Note: the PDK is modified. The flow below ran on IHP SG13G2 with a modified .lib file, in which the cells' delays, pin capacitances and power were randomly rescaled. The results are therefore not those of the original IHP SG13G2. The other PDK files (.lef, .gds, wire RC) are unchanged.

<file path="src/rtl/dbg_spi_slave.sv">
// dbg_spi_slave: debug SPI slave at the front of the NanoController.
// Decodes 2-byte (command, data) transactions, MSB first, SPI mode 0, and
// turns them into configuration-memory write strobes, clock-enable config,
// core reset hold and, optionally, a read-back status byte.
// Optional feature macro: DBG_SPI_READBACK_EN enables the op 0x9 read path;
// without it op 0x9 is dropped and MISO stays low.
module dbg_spi_slave #(
  parameter int CLUT_SIZE     = 21,
  parameter int SCHG_SIZE     = 16,
  parameter int IMEM_SIZE     = 128,
  parameter bit RST_HOLD_INIT = 1'b1
) (
  input  logic       i_nano_clk,
  input  logic       i_nano_rst,
  input  logic       i_dbg_spi_en_n,
  input  logic       i_dbg_spi_sclk,
  input  logic       i_dbg_spi_mosi,
  output logic       o_dbg_spi_miso,
  output logic       o_wr_en,
  output logic [1:0] o_wr_tgt,
  output logic [6:0] o_wr_addr,
  output logic [7:0] o_wr_data,
  output logic       o_core_rst,
  output logic [7:0] o_clken_cfg,
  output logic [3:0] o_rd_sel,
  input  logic [7:0] i_rd_data
);

  localparam logic [1:0] S_CMD   = 2'd0;
  localparam logic [1:0] S_WDATA = 2'd1;
  localparam logic [1:0] S_RDATA = 2'd2;
  localparam logic [1:0] S_DROP  = 2'd3;

  localparam logic [1:0] TGT_CLUT     = 2'd0;
  localparam logic [1:0] TGT_SCHG_LSB = 2'd1;
  localparam logic [1:0] TGT_SCHG_MSB = 2'd2;
  localparam logic [1:0] TGT_IMEM     = 2'd3;

  // Limits widened to 8 bits so a 128-entry IMEM is representable.
  localparam logic [7:0] CLUT_LIM = 8'(CLUT_SIZE);
  localparam logic [7:0] SCHG_LIM = 8'(SCHG_SIZE);
  localparam logic [7:0] IMEM_LIM = 8'(IMEM_SIZE);

  logic [1:0] en_n_sync;
  logic [1:0] sclk_sync;
  logic [1:0] mosi_sync;
  logic       sclk_d;
  logic       en_n_s;
  logic       sclk_s;
  logic       mosi_s;
  logic       armed;
  logic       bit_stb;
  logic       byte_done;
  logic [7:0] rx_byte;

  logic [7:0] rx_sr;
  logic [2:0] bit_cnt;
  logic [1:0] state;
  logic [3:0] cmd_op;
  logic       cmd_lsb;
  logic       act_pend;
  logic [7:0] act_data;
  logic       is_wop;
  logic       is_rop;

  logic [6:0] addr_cnt;
  logic       err;
  logic [1:0] wr_tgt_sel;
  logic [7:0] wr_lim;

  assign en_n_s    = en_n_sync[1];
  assign sclk_s    = sclk_sync[1];
  assign mosi_s    = mosi_sync[1];
  assign bit_stb   = sclk_s & ~sclk_d & ~en_n_s & armed;
  assign byte_done = bit_stb & (bit_cnt == 3'd7);
  assign rx_byte   = {rx_sr[6:0], mosi_s};

  // Two-flop synchronizers plus the sclk delay tap used for edge detection.
  // en_n resets to "low" so that a chip-select already active across reset is
  // not mistaken for a fresh one; arming waits for a really observed high.
  always_ff @(posedge i_nano_clk) begin
    if (i_nano_rst) begin
      en_n_sync <= 2'b00;
      sclk_sync <= 2'b00;
      mosi_sync <= 2'b00;
      sclk_d    <= 1'b0;
      armed     <= 1'b0;
    end else begin
      en_n_sync <= {en_n_sync[0], i_dbg_spi_en_n};
      sclk_sync <= {sclk_sync[0], i_dbg_spi_sclk};
      mosi_sync <= {mosi_sync[0], i_dbg_spi_mosi};
      sclk_d    <= sclk_s;
      if (en_n_s) armed <= 1'b1;
    end
  end

  // Command ops that are followed by a data byte carrying a write action.
  always_comb begin
    is_wop = 1'b0;
    case (rx_byte[7:4])
      4'h0, 4'h2, 4'h3, 4'h6, 4'h7: is_wop = 1'b1;
      default: is_wop = 1'b0;
    endcase
`ifdef DBG_SPI_READBACK_EN
    is_rop = (rx_byte[7:4] == 4'h9);
`else
    is_rop = 1'b0;
`endif
  end

  // Bit shifting, byte framing and the transaction state machine.
  always_ff @(posedge i_nano_clk) begin
    if (i_nano_rst) begin
      rx_sr    <= 8'h00;
      bit_cnt  <= 3'd0;
      state    <= S_CMD;
      cmd_op   <= 4'h0;
      cmd_lsb  <= 1'b0;
      act_pend <= 1'b0;
      act_data <= 8'h00;
    end else begin
      act_pend <= 1'b0;
      if (en_n_s) begin
        bit_cnt <= 3'd0;
        state   <= S_CMD;
      end else if (bit_stb) begin
        rx_sr   <= rx_byte;
        bit_cnt <= bit_cnt + 3'd1;
        if (bit_cnt == 3'd7) begin
          case (state)
            S_CMD: begin
              if (is_wop) begin
                state   <= S_WDATA;
                cmd_op  <= rx_byte[7:4];
                cmd_lsb <= rx_byte[0];
              end else if (is_rop) begin
                state <= S_RDATA;
              end else begin
                state <= S_DROP;
              end
            end
            S_WDATA: begin
              act_pend <= 1'b1;
              act_data <= rx_byte;
              state    <= S_CMD;
            end
            default: state <= S_CMD;
          endcase
        end
      end
    end
  end

  // Target lane and depth limit for the latched memory-write command.
  always_comb begin
    wr_tgt_sel = TGT_IMEM;
    wr_lim     = IMEM_LIM;
    case (cmd_op)
      4'h6: begin
        wr_tgt_sel = TGT_CLUT;
        wr_lim     = CLUT_LIM;
      end
      4'h7: begin
        wr_tgt_sel = cmd_lsb ? TGT_SCHG_MSB : TGT_SCHG_LSB;
        wr_lim     = SCHG_LIM;
      end
      default: begin
        wr_tgt_sel = TGT_IMEM;
        wr_lim     = IMEM_LIM;
      end
    endcase
  end

  // Executes a completed write transaction one cycle after its data byte.
  always_ff @(posedge i_nano_clk) begin
    if (i_nano_rst) begin
      o_wr_en     <= 1'b0;
      o_wr_tgt    <= TGT_CLUT;
      o_wr_addr   <= 7'd0;
      o_wr_data   <= 8'h00;
      o_core_rst  <= RST_HOLD_INIT;
      o_clken_cfg <= 8'h00;
      addr_cnt    <= 7'd0;
      err         <= 1'b0;
    end else begin
      o_wr_en <= 1'b0;
      if (act_pend) begin
        case (cmd_op)
          4'h0: begin
            o_core_rst <= act_data[0];
            addr_cnt   <= 7'd0;
            err        <= 1'b0;
          end
          4'h2: o_clken_cfg <= act_data;
          default: begin
            addr_cnt <= addr_cnt + 7'd1;
            if ({1'b0, addr_cnt} < wr_lim) begin
              o_wr_en   <= 1'b1;
              o_wr_tgt  <= wr_tgt_sel;
              o_wr_addr <= addr_cnt;
              o_wr_data <= act_data;
            end else begin
              err <= 1'b1;
            end
          end
        endcase
      end
    end
  end

`ifdef DBG_SPI_READBACK_EN
  logic       sclk_fall;
  logic       rd_start;
  logic [7:0] tx_sr;
  logic [7:0] rd_load;

  // The first falling edge after the command byte is skipped (bit_cnt still
  // 0) so bit 7 stays on MISO until the master samples it.
  assign sclk_fall = ~sclk_s & sclk_d & ~en_n_s & armed & (state == S_RDATA) & (bit_cnt != 3'd0);
  assign rd_start  = byte_done & (state == S_CMD) & is_rop;
  assign rd_load   = (rx_byte[3:0] == 4'hF) ? {err, o_core_rst, 6'b0} : i_rd_data;

  // Read path: load the status/read byte on decode, shift out on falling sclk.
  always_ff @(posedge i_nano_clk) begin
    if (i_nano_rst) begin
      tx_sr          <= 8'h00;
      o_dbg_spi_miso <= 1'b0;
      o_rd_sel       <= 4'h0;
    end else if (en_n_s) begin
      o_dbg_spi_miso <= 1'b0;
    end else if (rd_start) begin
      o_rd_sel       <= rx_byte[3:0];
      tx_sr          <= rd_load;
      o_dbg_spi_miso <= rd_load[7];
    end else if (sclk_fall) begin
      tx_sr          <= {tx_sr[6:0], 1'b0};
      o_dbg_spi_miso <= tx_sr[6];
    end
  end
`else
  logic unused_rd;

  // Read-back disabled: MISO and read select are constant.
  assign o_dbg_spi_miso = 1'b0;
  assign o_rd_sel       = 4'h0;
  assign unused_rd      = ^i_rd_data;
`endif

endmodule

</file>
<file path="config.mk">
export PLATFORM = ihp-sg13g2
export DESIGN_NAME = dbg_spi_slave
export DESIGN_NICKNAME = d
export VERILOG_FILES = /design/src/rtl/dbg_spi_slave.sv
export SDC_FILE = /design/constraint.sdc
export NUM_CORES = 1
export LEC_CHECK = 0
export BUFFER_PORTS_ARGS = -buffer_cell sg13g2_buf_2
export CAP_MARGIN = 40
export CELL_PAD_IN_SITES_DETAIL_PLACEMENT = 1
export CELL_PAD_IN_SITES_GLOBAL_PLACEMENT = 1
export CORE_AREA = 18 18 117 139
export DETAILED_ROUTE_END_ITERATION = 10
export DIE_AREA = 0 0 135 157
export GPL_ROUTABILITY_DRIVEN = 0
export GPL_TIMING_DRIVEN = 0
export LIB_FILES = /design/modified/sg13g2_stdcell_typ_1p20V_25C.lib
export PLACE_DENSITY = 0.94
export SLEW_MARGIN = 0
export SYNTH_ARGS = -nofsm -noshare
export SYNTH_HDL_FRONTEND = slang
export SYNTH_SLANG_ARGS = --single-unit
</file>
<file path="constraint.sdc">
create_clock -name i_nano_clk -period 1.2 [get_ports i_nano_clk]
set_input_delay 0.18 -clock i_nano_clk [delete_from_list [all_inputs] [get_ports i_nano_clk]]
set_output_delay 0.18 -clock i_nano_clk [all_outputs]
set_load 0.005 [all_outputs]
</file>
<file path="ihp-sg13g2_excerpts/config.mk">
# Excerpt of ihp-sg13g2/config.mk
# The design's config.mk overrides what is set with ?=.
export DONT_USE_CELLS += \
sg13g2_lgcp_1 \
sg13g2_sighold \
sg13g2_slgcp_1 \
sg13g2_dfrbp_2
export MIN_ROUTING_LAYER    ?= Metal2
export MAX_ROUTING_LAYER    ?= Metal5
</file>
<file path="ihp-sg13g2_excerpts/tech.lef">
# Excerpt of ihp-sg13g2/lef/sg13g2_tech.lef
LAYER Metal2
  TYPE ROUTING ;
  DIRECTION VERTICAL ;
  PITCH 0.48 ;
  WIDTH 0.20 ;
END Metal2
LAYER Metal3
  TYPE ROUTING ;
  DIRECTION HORIZONTAL ;
  PITCH 0.42 ;
  WIDTH 0.20 ;
END Metal3
LAYER Metal4
  TYPE ROUTING ;
  DIRECTION VERTICAL ;
  PITCH 0.48 ;
  WIDTH 0.20 ;
END Metal4
LAYER Metal5
  TYPE ROUTING ;
  DIRECTION HORIZONTAL ;
  PITCH 0.42 ;
  WIDTH 0.20 ;
END Metal5
# Excerpt of ihp-sg13g2/lef/sg13g2_stdcell.lef
SITE CoreSite
  CLASS CORE ;
  SIZE 0.48 BY 3.78 ;
END CoreSite
</file>
<file path="ihp-sg13g2_excerpts/setRC.tcl">
# Excerpt of ihp-sg13g2/setRC.tcl
# kohm/um and pF/um, for estimates until the routed wires are extracted.
set_layer_rc -layer Metal2 -resistance 2.53519E-03 -capacitance 1.69121E-04
set_layer_rc -layer Metal3 -resistance 1.54329E-03 -capacitance 1.82832E-04
set_layer_rc -layer Metal4 -resistance 6.31424E-04 -capacitance 1.66454E-04
set_layer_rc -layer Metal5 -resistance 6.84051E-04 -capacitance 8.57431E-05
set_wire_rc -signal -resistance 2.07259E-03 -capacitance 1.73072E-04
set_wire_rc -clock -resistance 2.48603E-03 -capacitance 1.44812E-04
</file>
<file path="ihp-sg13g2_excerpts/modified/cells.lib">
/* modified .lib: these are not the original PDK's values */
/* Excerpt of the modified library that the flow read. Cells: for some kinds of gate, the type with
   the most instances after synthesis of the first run. It also covers part of the worst setup path
   after synthesis of the first run. Some of that path's arcs have their delay table, with only the
   index points near the path's slews and loads. Of an arc's conditions, only those that set its
   delay on the path are kept. The other tables are samples, cut to their first index points. Other
   cells, attributes and tables are omitted. */
/* /design/modified/sg13g2_stdcell_typ_1p20V_25C.lib (modified) */
library (sg13g2_stdcell_typ_1p20V_25C) {
  delay_model : table_lookup;
  capacitive_load_unit (1,pf);
  leakage_power_unit : "1pW";
  time_unit : "1ns";
  voltage_unit : "1V";
  input_threshold_pct_fall : 50;
  input_threshold_pct_rise : 50;
  nom_voltage : 1.2;
  output_threshold_pct_fall : 50;
  output_threshold_pct_rise : 50;
  slew_lower_threshold_pct_fall : 20;
  slew_lower_threshold_pct_rise : 20;
  slew_upper_threshold_pct_fall : 80;
  slew_upper_threshold_pct_rise : 80;
  power_lut_template (POWER_7x7ds1) {
    variable_1 : input_transition_time;
    variable_2 : total_output_net_capacitance;
  }
  lu_table_template (TIMING_DELAY_7x7ds1) {
    variable_1 : input_net_transition;
    variable_2 : total_output_net_capacitance;
  }
  power_lut_template (passive_POWER_7x1ds1) {
    variable_1 : input_transition_time;
  }
  cell (sg13g2_a21oi_1) {
    area : 9.072;
    cell_leakage_power : 188.887;
    pin (Y) {
      direction : "output";
      function : "!((A1*A2)+B1)";
      max_capacitance : 0.3;
      timing () {
        related_pin : "A1";
        timing_sense : negative_unate;
        timing_type : combinational;
        cell_rise (TIMING_DELAY_7x7ds1) {
          index_1 ("0.0186, 0.0966, 0.174");
          index_2 ("0.001, 0.0234");
          values ( \
            "0.0262697, 0.100074", \
            "0.0406828, 0.118251", \
            "0.0485725, 0.133533" \
          );
        }
      }
    }
    pin (A1) {
      direction : "input";
      capacitance : 0.002381;
    }
    pin (A2) {
      direction : "input";
      capacitance : 0.0024091;
    }
    pin (B1) {
      direction : "input";
      capacitance : 0.00227385;
    }
  }
  cell (sg13g2_and2_1) {
    area : 9.072;
    cell_leakage_power : 167.884;
    pin (X) {
      direction : "output";
      function : "(A*B)";
      max_capacitance : 0.3;
      timing () {
        related_pin : "A";
        timing_sense : positive_unate;
        timing_type : combinational;
        cell_rise (TIMING_DELAY_7x7ds1) {
          index_1 ("0.0186, 0.0966, 0.174");
          index_2 ("0.001, 0.0234, 0.039");
          values ( \
            "0.0477342, 0.097259, 0.128725", \
            "0.0709108, 0.121136, 0.152548", \
            "0.0861199, 0.13694, 0.168515" \
          );
        }
      }
    }
    pin (A) {
      direction : "input";
      capacitance : 0.00190692;
    }
    pin (B) {
      direction : "input";
      capacitance : 0.00190209;
    }
  }
  cell (sg13g2_buf_1) {
    area : 7.2576;
    cell_leakage_power : 184.229;
    pin (X) {
      direction : "output";
      function : "A";
      max_capacitance : 0.3;
    }
    pin (A) {
      direction : "input";
      capacitance : 0.00258026;
    }
  }
  cell (sg13g2_buf_4) {
    area : 14.5152;
    pin (X) {
      direction : "output";
      function : "A";
      max_capacitance : 1.2;
      timing () {
        related_pin : "A";
        timing_sense : positive_unate;
        timing_type : combinational;
        cell_fall (TIMING_DELAY_7x7ds1) {
          index_1 ("0.0186, 0.0966, 0.174");
          index_2 ("0.001, 0.0936");
          values ( \
            "0.0474579, 0.096251", \
            "0.0758823, 0.125442", \
            "0.094639, 0.145784" \
          );
        }
      }
    }
    pin (A) {
      direction : "input";
      capacitance : 0.00422045;
    }
  }
  cell (sg13g2_dfrbpq_1) {
    area : 48.9888;
    cell_leakage_power : 735.143;
    pin (Q) {
      direction : "output";
      function : "IQ";
      max_capacitance : 0.3;
      timing () {
        related_pin : "CLK";
        timing_sense : non_unate;
        timing_type : rising_edge;
        cell_rise (TIMING_DELAY_7x7ds1) {
          index_1 ("0.0186, 0.0966");
          index_2 ("0.001, 0.0234, 0.039");
          values ( \
            "0.109418, 0.155089, 0.18541", \
            "0.135718, 0.181791, 0.212194" \
          );
        }
      }
    }
    pin (CLK) {
      direction : "input";
      capacitance : 0.00271429;
      internal_power () {
        rise_power (passive_POWER_7x1ds1) {
          index_1 ("0.0186, 0.0966");
          values ( \
            "0.0190005, 0.0183361" \
          );
        }
      }
    }
    pin (D) {
      direction : "input";
      capacitance : 0.00139123;
    }
    pin (RESET_B) {
      direction : "input";
      capacitance : 0.00498493;
    }
    ff (IQ,IQN) {
      clear : "RESET_B'";
      clocked_on : "CLK";
      next_state : "D";
    }
  }
  cell (sg13g2_inv_1) {
    area : 5.4432;
    cell_leakage_power : 132.937;
    pin (Y) {
      direction : "output";
      function : "!(A)";
      max_capacitance : 0.3;
      timing () {
        related_pin : "A";
        timing_sense : negative_unate;
        timing_type : combinational;
        cell_rise (TIMING_DELAY_7x7ds1) {
          index_1 ("0.0186, 0.0966");
          index_2 ("0.001, 0.0234, 0.039");
          values ( \
            "0.0146009, 0.0602768, 0.0909773", \
            "0.0282817, 0.0904391, 0.122363" \
          );
        }
      }
    }
    pin (A) {
      direction : "input";
      capacitance : 0.00298215;
    }
  }
  cell (sg13g2_mux2_1) {
    area : 18.144;
    cell_leakage_power : 347.338;
    pin (X) {
      direction : "output";
      function : "(!S*A0)+(S*A1)";
      max_capacitance : 0.3;
      timing () {
        related_pin : "S";
        timing_sense : negative_unate;
        timing_type : combinational;
        when : "(A0 * !A1)";
        cell_fall (TIMING_DELAY_7x7ds1) {
          index_1 ("0.0966, 0.174");
          index_2 ("0.001, 0.0234, 0.039");
          values ( \
            "0.115235, 0.159458, 0.183745", \
            "0.129488, 0.173633, 0.198019" \
          );
        }
      }
      internal_power () {
        related_pin : "S";
        rise_power (POWER_7x7ds1) {
          index_1 ("0.0186, 0.0966");
          index_2 ("0.001, 0.0234");
          values ( \
            "0.00989368, 0.0103085", \
            "0.00979412, 0.0101879" \
          );
        }
      }
    }
    pin (A0) {
      direction : "input";
      capacitance : 0.00211322;
    }
    pin (A1) {
      direction : "input";
      capacitance : 0.0021923;
    }
    pin (S) {
      direction : "input";
      capacitance : 0.00383824;
    }
  }
  cell (sg13g2_nand2_1) {
    area : 7.2576;
    cell_leakage_power : 93.4324;
    pin (Y) {
      direction : "output";
      function : "!(A*B)";
      max_capacitance : 0.3;
    }
    pin (A) {
      direction : "input";
      capacitance : 0.00242418;
    }
    pin (B) {
      direction : "input";
      capacitance : 0.00250162;
    }
  }
  cell (sg13g2_nand4_1) {
    area : 10.8864;
    pin (Y) {
      direction : "output";
      function : "!(A*B*C*D)";
      max_capacitance : 0.3;
      timing () {
        related_pin : "C";
        timing_sense : negative_unate;
        timing_type : combinational;
        cell_fall (TIMING_DELAY_7x7ds1) {
          index_1 ("0.0186, 0.0966, 0.174");
          index_2 ("0.001, 0.0234");
          values ( \
            "0.0641437, 0.208262", \
            "0.0849204, 0.232553", \
            "0.099438, 0.253668" \
          );
        }
      }
    }
    pin (A) {
      direction : "input";
      capacitance : 0.00241167;
    }
    pin (B) {
      direction : "input";
      capacitance : 0.00252869;
    }
    pin (C) {
      direction : "input";
      capacitance : 0.00254442;
    }
    pin (D) {
      direction : "input";
      capacitance : 0.00251945;
    }
  }
  cell (sg13g2_nor2b_1) {
    area : 9.072;
    cell_leakage_power : 225.346;
    pin (Y) {
      direction : "output";
      function : "!(A+!B_N)";
      max_capacitance : 0.3;
      internal_power () {
        related_pin : "B_N";
        rise_power (POWER_7x7ds1) {
          index_1 ("0.0186, 0.0966, 0.174");
          index_2 ("0.001, 0.0234");
          values ( \
            "0.00502072, 0.00521318", \
            "0.00490607, 0.00515243", \
            "0.0048677, 0.00509397" \
          );
        }
      }
    }
    pin (A) {
      direction : "input";
      capacitance : 0.00321583;
    }
    pin (B_N) {
      direction : "input";
      capacitance : 0.00249252;
    }
  }
  cell (sg13g2_nor2b_2) {
    area : 12.7008;
    pin (Y) {
      direction : "output";
      function : "!(A+!B_N)";
      max_capacitance : 0.6;
      timing () {
        related_pin : "B_N";
        timing_sense : positive_unate;
        timing_type : combinational;
        cell_rise (TIMING_DELAY_7x7ds1) {
          index_1 ("0.0186, 0.0966");
          index_2 ("0.001, 0.0468, 0.078");
          values ( \
            "0.058918, 0.160487, 0.227835", \
            "0.087438, 0.189095, 0.256657" \
          );
        }
      }
    }
    pin (A) {
      direction : "input";
      capacitance : 0.00623882;
    }
    pin (B_N) {
      direction : "input";
      capacitance : 0.00294852;
    }
  }
  cell (sg13g2_nor4_2) {
    area : 21.7728;
    pin (Y) {
      direction : "output";
      function : "!(A+B+C+D)";
      max_capacitance : 0.6;
      timing () {
        related_pin : "C";
        timing_sense : negative_unate;
        timing_type : combinational;
        cell_rise (TIMING_DELAY_7x7ds1) {
          index_1 ("0.0186, 0.0966");
          index_2 ("0.001, 0.0468");
          values ( \
            "0.0686172, 0.274879", \
            "0.0863737, 0.294472" \
          );
        }
      }
    }
    pin (A) {
      direction : "input";
      capacitance : 0.00633477;
    }
    pin (B) {
      direction : "input";
      capacitance : 0.00628888;
    }
    pin (C) {
      direction : "input";
      capacitance : 0.00623927;
    }
    pin (D) {
      direction : "input";
      capacitance : 0.00608737;
    }
  }
  cell (sg13g2_o21ai_1) {
    area : 9.072;
    cell_leakage_power : 269.743;
    pin (Y) {
      direction : "output";
      function : "!((A1+A2)*B1)";
      max_capacitance : 0.3;
      timing () {
        related_pin : "A1";
        timing_sense : negative_unate;
        timing_type : combinational;
        cell_rise (TIMING_DELAY_7x7ds1) {
          index_1 ("0.0186, 0.0966, 0.174");
          index_2 ("0.001, 0.0234, 0.039");
          values ( \
            "0.0541416, 0.181138, 0.268097", \
            "0.0772321, 0.207386, 0.294574", \
            "0.092246, 0.22985, 0.317357" \
          );
        }
      }
    }
    pin (A1) {
      direction : "input";
      capacitance : 0.00333783;
    }
    pin (A2) {
      direction : "input";
      capacitance : 0.00330719;
    }
    pin (B1) {
      direction : "input";
      capacitance : 0.00317753;
    }
  }
  cell (sg13g2_or3_1) {
    area : 12.7008;
    cell_leakage_power : 188.981;
    pin (X) {
      direction : "output";
      function : "(A+B+C)";
      max_capacitance : 0.3;
      timing () {
        related_pin : "A";
        timing_sense : positive_unate;
        timing_type : combinational;
        cell_rise (TIMING_DELAY_7x7ds1) {
          index_1 ("0.0186, 0.0966");
          index_2 ("0.001, 0.0234, 0.039");
          values ( \
            "0.0432528, 0.088572, 0.117858", \
            "0.0706461, 0.11623, 0.145488" \
          );
        }
      }
    }
    pin (A) {
      direction : "input";
      capacitance : 0.00233481;
    }
    pin (B) {
      direction : "input";
      capacitance : 0.00227487;
    }
    pin (C) {
      direction : "input";
      capacitance : 0.00216277;
    }
  }
  cell (sg13g2_tiehi) {
    area : 7.2576;
    cell_leakage_power : 84.7765;
    pin (L_HI) {
      direction : "output";
      function : "1";
    }
  }
  cell (sg13g2_xnor2_1) {
    area : 14.5152;
    cell_leakage_power : 391.482;
    pin (Y) {
      direction : "output";
      function : "!(A^B)";
      max_capacitance : 0.3;
      timing () {
        related_pin : "A";
        timing_sense : non_unate;
        timing_type : combinational;
        cell_rise (TIMING_DELAY_7x7ds1) {
          index_1 ("0.0186, 0.0966, 0.174");
          index_2 ("0.001, 0.0234, 0.039");
          values ( \
            "0.041341, 0.141675, 0.210024", \
            "0.0622727, 0.166123, 0.234748", \
            "0.0752759, 0.187239, 0.256457" \
          );
        }
      }
    }
    pin (A) {
      direction : "input";
      capacitance : 0.00607153;
    }
    pin (B) {
      direction : "input";
      capacitance : 0.00549537;
    }
  }
}
</file>
The following results are with the modified .lib, not the original.
### Yosys cells after proc, flatten, opt, wreduce, memory -nomap -nowiden

Index checks and enable logic that the tools add are counted.

* add/subtract/negate cells: 2
* bitwise gates (word level): 10
* mux-type cells: 9
* equality and inequality tests: 9
* order comparisons: 1
* reductions and logical operators: 16

Operators by type and width (count)
* equality test 4 x 3 -> 1 bit, second input constant: 4
* one-hot mux 8 bit (2 select lines): 1
* one-hot mux 7 bit (2 select lines): 1
* equality test 4 x 2 -> 1 bit, second input constant: 3
* AND reduction 2 bit: 5
* logical NOT 4 bit: 2
* less-than comparator 7 x 8 -> 1 bit: 1
* OR reduction 4 bit: 2
* adder 7 x 1 -> 7 bit, second input constant: 1
* NOT 1 bit: 7
* two-way mux 2 bit: 3
* AND reduction 5 bit: 1
* OR reduction 5 bit: 1
* one-hot mux 2 bit (2 select lines): 1
* AND reduction 4 bit: 1
* OR reduction 2 bit: 2
* adder 3 x 1 -> 3 bit, second input constant: 1
* AND 1 bit: 3
* equality test 3 bit, second input constant: 1
* two-way mux 1 bit: 3
* AND reduction 3 bit: 1
* equality test 2 x 1 -> 1 bit, second input constant: 1
* logical NOT 2 bit: 1

* bits of input ports: 13
* logic and storage cells: 66
* output and inout bits: 32
* bits in registers: 68

### Longest topological paths before layout

Gate-level depths: netlist of the first run.

* depth in word-level cells: 6
* mapped depth: 6
* gate-level depth less buffers: 4

### Least setup slack after synthesis of the first run

No wires, ideal clock.

* path type: register -> register
* start: register armed
* end: register cmd_lsb
* required time: 1.117 ns
* stages on the path, launching flop included: 6
* setup slack: 0.469 ns
* clock period less this slack: 0.731 ns
* library setup time: 0.083 ns
* path buffers: 1
* data arrival time: 0.649 ns
* cells stage by stage: dfrbpq_1 > nor2b_2 > nand4_1 > buf_4 > nor4_2 > mux2_1

* cells in the longest elaborated chain, start to end: 2

RTL lines
* from (decl): line 51 `logic armed;`
* from (signal assigned): line 87 `armed <= 1'b0;`
* from (signal assigned): line 93 `if (en_n_s) armed <= 1'b1;`
* AND 1 bit: line 74 `assign bit_stb = sclk_s & ~sclk_d & ~en_n_s & armed;`
* AND reduction 5 bit (no line)
* to (signal assigned): line 135 `cmd_lsb <= rx_byte[0];`
* to (decl): line 60 `logic cmd_lsb;`

Every way passes these cells.
A chain may end at the register's enable or synchronous reset.

### Worst setup path in the final report of the first run

* start: register cmd_op[0]
* end: register o_wr_data[3]

* cells in the longest elaborated chain, start to end: 4
* elaborated cells on any way between the ends: 9
* those cells by class: order compare: 1; eq/ne: 3; mux: 1; bitwise: 1; reduce/logical: 3

RTL lines
* from (decl): line 59 `logic [3:0] cmd_op;`
* from (signal assigned): line 134 `cmd_op <= rx_byte[7:4];`
* equality test 4 x 3 -> 1 bit (tied with other cells): line 158 `case (cmd_op)`
* one-hot mux 8 bit (2 select lines) / OR reduction 2 bit (equally long branches)
* less-than comparator 7 x 8 -> 1 bit / NOT 1 bit (equally long branches)
* AND reduction 3 bit (no line) *
* to (signal assigned): line 201 `o_wr_data <= act_data;`
* to (decl): line 22 `output logic [7:0] o_wr_data,`

Every way passes the cells marked *; elsewhere a longest branch is shown, timed or not.

### Use of the excerpt's cells after synthesis of the first run

Cells by type
* dfrbpq_1: count 68, area 3331.2 um^2
* nand2_1: count 36, area 261.3 um^2
* nor2b_1: count 35, area 317.5 um^2
* a21oi_1: count 28, area 254.0 um^2
* mux2_1: count 23, area 417.3 um^2
* buf_1: count 21, area 152.4 um^2
* o21ai_1: count 14, area 127.0 um^2
* inv_1: count 13, area 70.8 um^2
* and2_1: count 4, area 36.3 um^2
* or3_1: count 3, area 38.1 um^2
* nand4_1: count 3, area 32.7 um^2
* xnor2_1: count 2, area 29.0 um^2
* nor2b_2: count 2, area 25.4 um^2
* nor4_2: count 1, area 21.8 um^2
* buf_4: count 1, area 14.5 um^2
* tiehi: count 1, area 7.3 um^2
* types not in the excerpt (15): count 56, area 562.4 um^2
* all cells: count 311, area 5699.0 um^2

### Worst setup path after synthesis of the first run, arc by arc

No wires, ideal clock.

* path type: register -> register
* launch clock arrival: 0.0000 ns

Arcs
* dfrbpq_1: arc CLK -> Q, transitions rise -> rise, input slew 0.0000 ns, fanout 2, load 0.0063 pF, arc delay 0.1140 ns, arrival at the output 0.1140 ns
* nor2b_2: arc B_N -> Y, transitions rise -> rise, input slew 0.0263 ns, fanout 5, load 0.0124 pF, arc delay 0.0870 ns, arrival at the output 0.2010 ns
* nand4_1: arc C -> Y, transitions rise -> fall, input slew 0.0527 ns, fanout 1, load 0.0040 pF, arc delay 0.0930 ns, arrival at the output 0.2940 ns
* buf_4: arc A -> X, transitions fall -> fall, input slew 0.0693 ns, fanout 6, load 0.0206 pF, arc delay 0.0764 ns, arrival at the output 0.3704 ns
* nor4_2: arc C -> Y, transitions fall -> rise, input slew 0.0245 ns, fanout 5, load 0.0188 pF, arc delay 0.1500 ns, arrival at the output 0.5204 ns
* mux2_1: arc S -> X, transitions rise -> fall, input slew 0.1633 ns, fanout 1, load 0.0014 pF, arc delay 0.1283 ns, arrival at the output 0.6487 ns

* data arrival time: 0.6487 ns
* required time: 1.1174 ns
* setup slack: 0.4687 ns

The following results are with the modified .lib, not the original.
==> summary.md, run 1 <==
| Metric | Value |
|---|---|
| Status | `finished with violations` |
| Failing checks | `fanout limit` |
| DR WL/cell | `25.7 um` |
| Largest area contributor in the netlist | `dfrbpq_1` |
| Vias in the first global route | `2665` |
| CTS sink count | `68` |
| Dpl hpwl | `between 8000 and 9000 um` |
| Fmax achieved | `1020 MHz` |
| Fin area | `between 7000 and 8000 sq um` |
| Final setup violation count | `0` |
| Synthesized instance count | `between 300 and 400` |
| Reg2Reg Depth | `6` |
| DRC errors left | `0` |
| Critical Path Stages | `6` |
| Worst setup SP type | `flop` |
| GRT busiest layer | `Metal2` |
| XOR/XNOR Fraction of Synth Area | `1.02%` |
| Metal2 usage | `24.5%` |
| Slew HR | `a little over four fifths` |
| Largest family of logic cells by synthesized area | `simple AND/OR/NAND/NOR gates` |
| Commonest cells after routing, fill and taps aside | `dfrbpq_1, tiehi, buf_2` |
| Cells after DPL | `425` |
| Metal3 GRT Util | `9.90%` |
| Pre-Repair DR Iteration Count | `6` |
| Antenna-violating nets left | `0` |
| Gr ovfl total | `0` |
| Max-cap viol count | `0` |
| Worst-path clk slew | `0.03 ns` |
| Top cell type's share of synthesized area | `58.5%` |
| CTS tree | `built` |
| Pwr/cell area | `1080 nW/um^2` |
| Area of placed instances | `6580 sq um` |
| Layout Skew | `0.00266 ns` |
| Non-Filler Instances | `454` |
| Worst-margin pin slew | `0.410 ns` |
| H-tree levels | `4` |
| Total core area | `11500 sq um` |
| Compound-Gate Fraction of Synth Area | `8.60%` |
| Latest clock arrival within the worst-skew pair | `between 0.2 and 0.3 ns` |
| Hold-fix buffers, CTS | `0` |
| Initial core utilization | `49.4%` |
| Max stage delay on crit path | `0.18 ns` |
| Final Cycle Share | `81.3%` |
| Final WS setup | `0.224 ns` |
| Port Buf Inserts | `30` |
| First-pass GRT wire length | `about 19000 um` |
| Distinct cells, synth | `31` |
| Layout net count | `around 460` |
| Crit-path leading delay family | `simple AND/OR/NAND/NOR gates` |
| DR iter-0 viols | `119` |
| Critical-path top delay cell | `buf_1` |
| Largest cells by area after synthesis | `dfrbpq_1, mux2_1, nor2b_1, nand2_1, a21oi_1` |
| Mapped cell area | `5700 sq um` |
| Final TNS setup | `0 ns` |
| Maximum buffer depth of the clock tree | `2` |
| Via count | `roughly 2500` |
| TAP cells | `0` |
| Post-CTS Resized | `0` |
| Avg Vias per Cell | `5.52` |
| Share of cells above drive strength 1 | `14.3%` |
| CP bufs+invs | `2` |
| Crit end category | `flop` |
| HP Class | `in2reg` |
| Max-slew violation count | `0` |
| Setup CP Type | `reg2reg` |
| # diodes | `0` |
| CP arrival | `1.15 ns` |
| R2r setup slk | `0.22 ns` |
| Mux cell area share after synthesis | `7.32%` |
| Minimum clock period | `0.976 ns` |
| Setup Buffers After CTS | `0` |
| DIE AREA | `roughly 21000 sq um` |
| Synth Warn # | `1` |
| Worst path cell trace | `or3_1 -> buf_1 -> nand2_1 -> nor2_2 -> buf_1 -> mux2_1` |
| Root buf cell | `buf_4` |
| TritonCTS buffer count | `17` |
| Row Count | `31` |
| FF+latch count, synth | `68` |
| Largest net degree at the start of global routing | `17` |
| CP required | `1.38 ns` |
| WHS Path Cells | `2` |
| Leak | `between 300 and 400 nW` |
| Fillers | `749` |
| RSZ-0062 raised after global routing | `no` |
| Die H | `157 um` |
| Total GRT Usage | `under 10%` |
| Sequential-to-total area share from yosys stat | `between 50% and 60%` |
| Most used cell, CP | `buf_1` |
| Max-fanout violation count | `1` |
| Metal4 global-route usage | `0.178%` |
| Max VDD drop | `15.0 mV` |
| Die width | `135 um` |
| Top Ports | `between 40 and 50` |
| Area delta synth->final | `24.3%` |
| Post-Route WL | `11700 um` |
| Place WS | `~0.15 ns` |
| Final-report hold violation count | `0` |
| CP max FO | `8` |
| Initial antenna violation count | `0` |
| Post-Syn Area per Cell | `18.3 sq um` |
| Dominant synthesized flop cell | `dfrbpq_1` |
| Simple-gate share of the synthesized area | `between 20% and 30%` |
==> where the power goes <==
group / internal, mW / total [mW] / switching [mW]
clock network: 1.58 / 2.27 / 0.685
logic: 0.0289 / 0.0986 / 0.0696
registers: 5.30 / 5.30 / 0.00344
total: 6.91 / 7.67 / 0.758
==> worst paths after layout <==
path                   to            from
max          o_wr_data[3]       cmd_op[0]
min reg2reg  mosi_sync[1]    mosi_sync[0]
max reg2reg  o_wr_data[3]       cmd_op[0]
min          sclk_sync[0]  i_dbg_spi_sclk
==> state kept, by name, indices dropped and copies added, names as in the netlist, 2 cells and up <==
| name | cells |
|---|---|
| act_data | 8 |
| addr_cnt | 7 |
| bit_cnt | 3 |
| cmd_op | 4 |
| en_n_sync | 2 |
| mosi_sync | 2 |
| o_clken_cfg | 8 |
| o_wr_addr | 7 |
| o_wr_data | 8 |
| o_wr_tgt | 2 |
| rx_sr | 7 |
| sclk_sync | 2 |
| state | 2 |
==> metrics by stage <==
step,utilization [%],power [mW],hold WS (ns)
6_report,61.4,7.67,0.0330
5_1_grt,61.4,7.81,0.0103
4_1_cts,61.4,7.68,0.0225
3_5_place_dp,57.1,5.43,0.178
3_3_place_gp,56.3,5.42,0.174
2_1_floorplan,-,5.40,0.173
==> per-layer routing <==
metal	routed length (um)	share of wire [%]	vias to the layer above
Metal2	7240	62	1152
Metal4	362	3.1	4
Metal5	10	0.086	-
Metal1	-	-	1299
Metal3	4070	35	50
==> cell usage after synthesis, drive strengths merged (2+ instances only) <==
master  number
a21o         2
nor3         6
nand3b       8
nand2       36
and2         4
or3          3
a221oi       5
dfrbpq      68
nor4         3
o21ai       14
nand4        3
xor2         2
nand3        3
buf         22
nor2b       37
xnor2        2
inv         13
nand2b       2
a21oi       28
nor2        22
mux2        23
==> cells by family after synthesis <==
| kind of cell | count (synthesis) |
|---|---|
| and+or+nand+nor | 129 |
| DFF | 68 |
| AOI/OAI and AO/OA | 50 |
| buffers and inverters | 35 |
| muxes | 23 |
| xor gates and xnor gates | 4 |
| other | 2 |
==> layout make-up <==
| cell class | count | area [sq um] | share of cell area, % |
|---|---|---|---|
| clock buffers | 29 | 501 | 7.07 |
| tie cells | 73 | 530 | 7.48 |
| plain buffers | 22 | 167 | 2.36 |
| inverters | 13 | 70.8 | 0.999 |
| repair buffers | 43 | 367 | 5.18 |
| flip-flops and latches | 68 | 3330 | 47.0 |
| multi-input cells | 206 | 2120 | 29.9 |
(Power assumes the default switching activity.)
==> run 2, diff against run 1 <==
CORE_AREA = 18 18 121 144   (was 18 18 117 139)
DIE_AREA = 0 0 139 162   (was 0 0 135 157)
PLACE_DENSITY = 0.88   (was 0.94)
clock period = 0.9 ns   (was 1.2 ns; I/O delays follow)
The following results are with the modified .lib, not the original.
==> run 2 against run 1 <==
Clock power grew 33%. Power is 33% higher. Fmax increased by 14%. Sequential power grew 33%. Die area is 6.2% higher. Sequential cell count did not move. Critical endpoint is now act_data[6]. Worst hold slack improved by 0.057 ns. Critical path type unchanged. Count of clock-buffer cells in the layout unchanged. Critical path depth unchanged. First-iteration DRC count grew 45%. Core utilization decreased by 5.3 points. The run still ends with fanout limit unresolved.
==> summary.md, run 2 (synthesis gave the netlist of run 1 again) <==
| Metric | Value |
|---|---|
| Gr ovfl total | `0 (unchanged)` |
| TritonCTS buffer count | `17 (unchanged)` |
| Worst-path clk slew | `0.02 ns (about the same)` |
| CTS sink count | `68 (unchanged)` |
| Row Count | `33 (+6.5%)` |
| DR WL/cell | `24.2 um (-5.9%)` |
| Wl on Metal2 | `6870 um (-5.1%)` |
| TAP cells | `0 (unchanged)` |
| Worst setup SP type | `flop` |
| Fmax achieved | `1170 MHz (+14%)` |
| H-tree levels | `4 (unchanged)` |
| Maximum buffer depth of the clock tree | `2 (unchanged)` |
| Fillers | `855 (+14%)` |
| Port Buf Inserts | `30 (unchanged)` |
| Share of cells above drive strength 1 | `15.6% (+1.3 points)` |
| Via count | `2476 (-1.2%)` |
| Antenna-violating nets left | `0 (unchanged)` |
| Vias in the first global route | `2610 (-2.1%)` |
| Total GRT Usage | `7.23% (-0.97 points)` |
| Final-report hold violation count | `0 (unchanged)` |
| Commonest cells after routing, fill and taps aside | `dfrbpq_1, tiehi, buf_2` |
| Final Cycle Share | `94.9% (+14 points)` |
| Max-fanout violation count | `1 (unchanged)` |
| HP Class | `in2reg` |
| First-pass GRT wire length | `17800 um (-4.3%)` |
| Pre-Repair DR Iteration Count | `4 (-2)` |
| DRC errors left | `0 (unchanged)` |
| Layout Skew | `0.00602 ns (+0.00336 ns)` |
| FF-to-FF End | `act_data[6]` |
| R2r setup slk | `0.05 ns (-0.18 ns)` |
| Setup CP Type | `reg2reg` |
| CP required | `1.08 ns (-0.30 ns)` |
| Die width | `139 um (+3.0%)` |
| Crit end category | `flop` |
| Top Ports | `45 (unchanged)` |
| Total core area | `12800 sq um (+11%)` |
| Minimum clock period | `0.854 ns (-0.122 ns)` |
| Final setup violation count | `0 (unchanged)` |
| Initial antenna violation count | `0 (unchanged)` |
| Worst-margin pin slew | `0.240 ns (-0.170 ns)` |
| Multi-input gate area | `2130 sq um (+0.51%)` |
| Leak | `501 nW (+28%)` |
| Cells after DPL | `425 (unchanged)` |
| Min-delay src | `i_nano_rst` |
| Max-cap viol count | `0 (unchanged)` |
| Max VDD drop | `11.9 mV (-20%)` |
| Root buf cell | `buf_4` |
| Initial core utilization | `44.5% (-4.9 points)` |
| Reg2Reg Depth | `6 (unchanged)` |
| Layout net count | `464 (+1.5%)` |
| DR WL Metal3 | `4150 um (+1.9%)` |
| DIE AREA | `22500 sq um (+6.2%)` |
| Dpl hpwl | `8290 um (-2.0%)` |
| CTS tree | `built` |
| Non-Filler Instances | `461 (+1.5%)` |
| Avg Vias per Cell | `5.37 (-2.7%)` |
| WHS Path Cells | `3 (+1)` |
| Die H | `162 um (+3.2%)` |
| CP arrival | `1.03 ns (-0.12 ns)` |
| Slew HR | `90.4% (+6.8 points)` |
| Worst reg2reg path startpoint | `armed` |
| Largest net degree at the start of global routing | `17 (unchanged)` |
| Max-slew violation count | `0 (unchanged)` |
| DR iter-0 viols | `172 (+45%)` |
| Top Registers | `act_data (8), o_clken_cfg (8), o_wr_data (8)` |
| Fin util | `56.1% (-5.3 points)` |
| Latest clock arrival within the worst-skew pair | `0.26 ns (about the same)` |
| Failing checks | `fanout limit` |
| Metal4 WL | `145 um (-60%)` |
| # diodes | `0 (unchanged)` |
| Status | `finished with violations` |
| Hold EP | `act_data[5]` |
| FF/Latch Area | `3330 sq um (unchanged)` |
| Pwr/cell area | `1420 nW/um^2 (+31%)` |
| Post-Route WL | `11200 um (-4.4%)` |
| CP max FO | `8 (unchanged)` |
| Area delta synth->final | `26.2%` |
run 2: changes by cell type in the layout (fill, tap and decap cells not counted), sizes merged:
cell,change
buf,+4
dlygate4sd3,+3
run 2: where the power goes:
part	switching [mW]	internal, mW
clock network	0.899	2.11
logic	0.0917	0.0485
registers	0.00485	7.06
run 2: worst max-delay path by stage:
stage,startpoint,endpoint,slack [ns]
6_report,armed,act_data[6],0.05
5_1_grt,armed,act_data[6],-0.01
4_1_cts,cmd_op[0],o_wr_data[0],0.009
3_5_place_dp,i_nano_rst,rx_sr[1],-0.08
3_3_place_gp,sclk_sync[1],act_data[2],0.04
2_1_floorplan,armed,cmd_lsb,0.17
run 2: area by class of cell:
| cell class | count | area share (%) |
|---|---|---|
| inverter | 13 | 0.984 |
| clock buffer | 29 | 6.96 |
| timing repair buffer | 50 | 6.43 |
| sequential | 68 | 46.3 |
| buffer | 22 | 2.35 |
| multi-input combinational | 206 | 29.6 |
| tie | 73 | 7.37 |
run 2: metal layers:
metal   vias up  GRT usage (%)  share of wire, %
Metal1     1311              -                 -
Metal2     1129           21.0                62
Metal3       36           9.45                37
Metal4        0              0               1.3
Metal5        -              0                 0
run 2: critical path: stages, from the launching register on:
cell	delay [ns]
dfrbpq_1	0.13
nor2b_2	0.10
nand4_1	0.10
buf_4	0.08
nor3_2	0.11
buf_4	0.13
mux2_1	0.11
run 2: timing repair:
action,CTS,global route
pin swaps,0,4
setup buffers,0,4
endpoints found under the setup margin,27,25
hold endpoints to repair,3,0
hold buffers,3,0
resized for setup,5,4
run 2: per-stage QoR:
| step | hold slack (ns) | power (mW) | cell area [sq um] | setup TNS (ns) | setup WS, ns |
|---|---|---|---|---|---|
| after floorplan | 0.173 | 7.20 | 6210 | 0 | 0.169 |
| after global placement | 0.174 | 7.23 | 6490 | 0 | 0.0388 |
| after detailed placement | 0.182 | 7.24 | 6580 | -1.69 | -0.0783 |
| after CTS | 0.0777 | 10.2 | 7150 | 0 | 0.00931 |
| after global routing | 0.0736 | 10.4 | 7190 | -0.0447 | -0.0116 |
| final | 0.0898 | 10.2 | 7190 | 0 | 0.0459 |
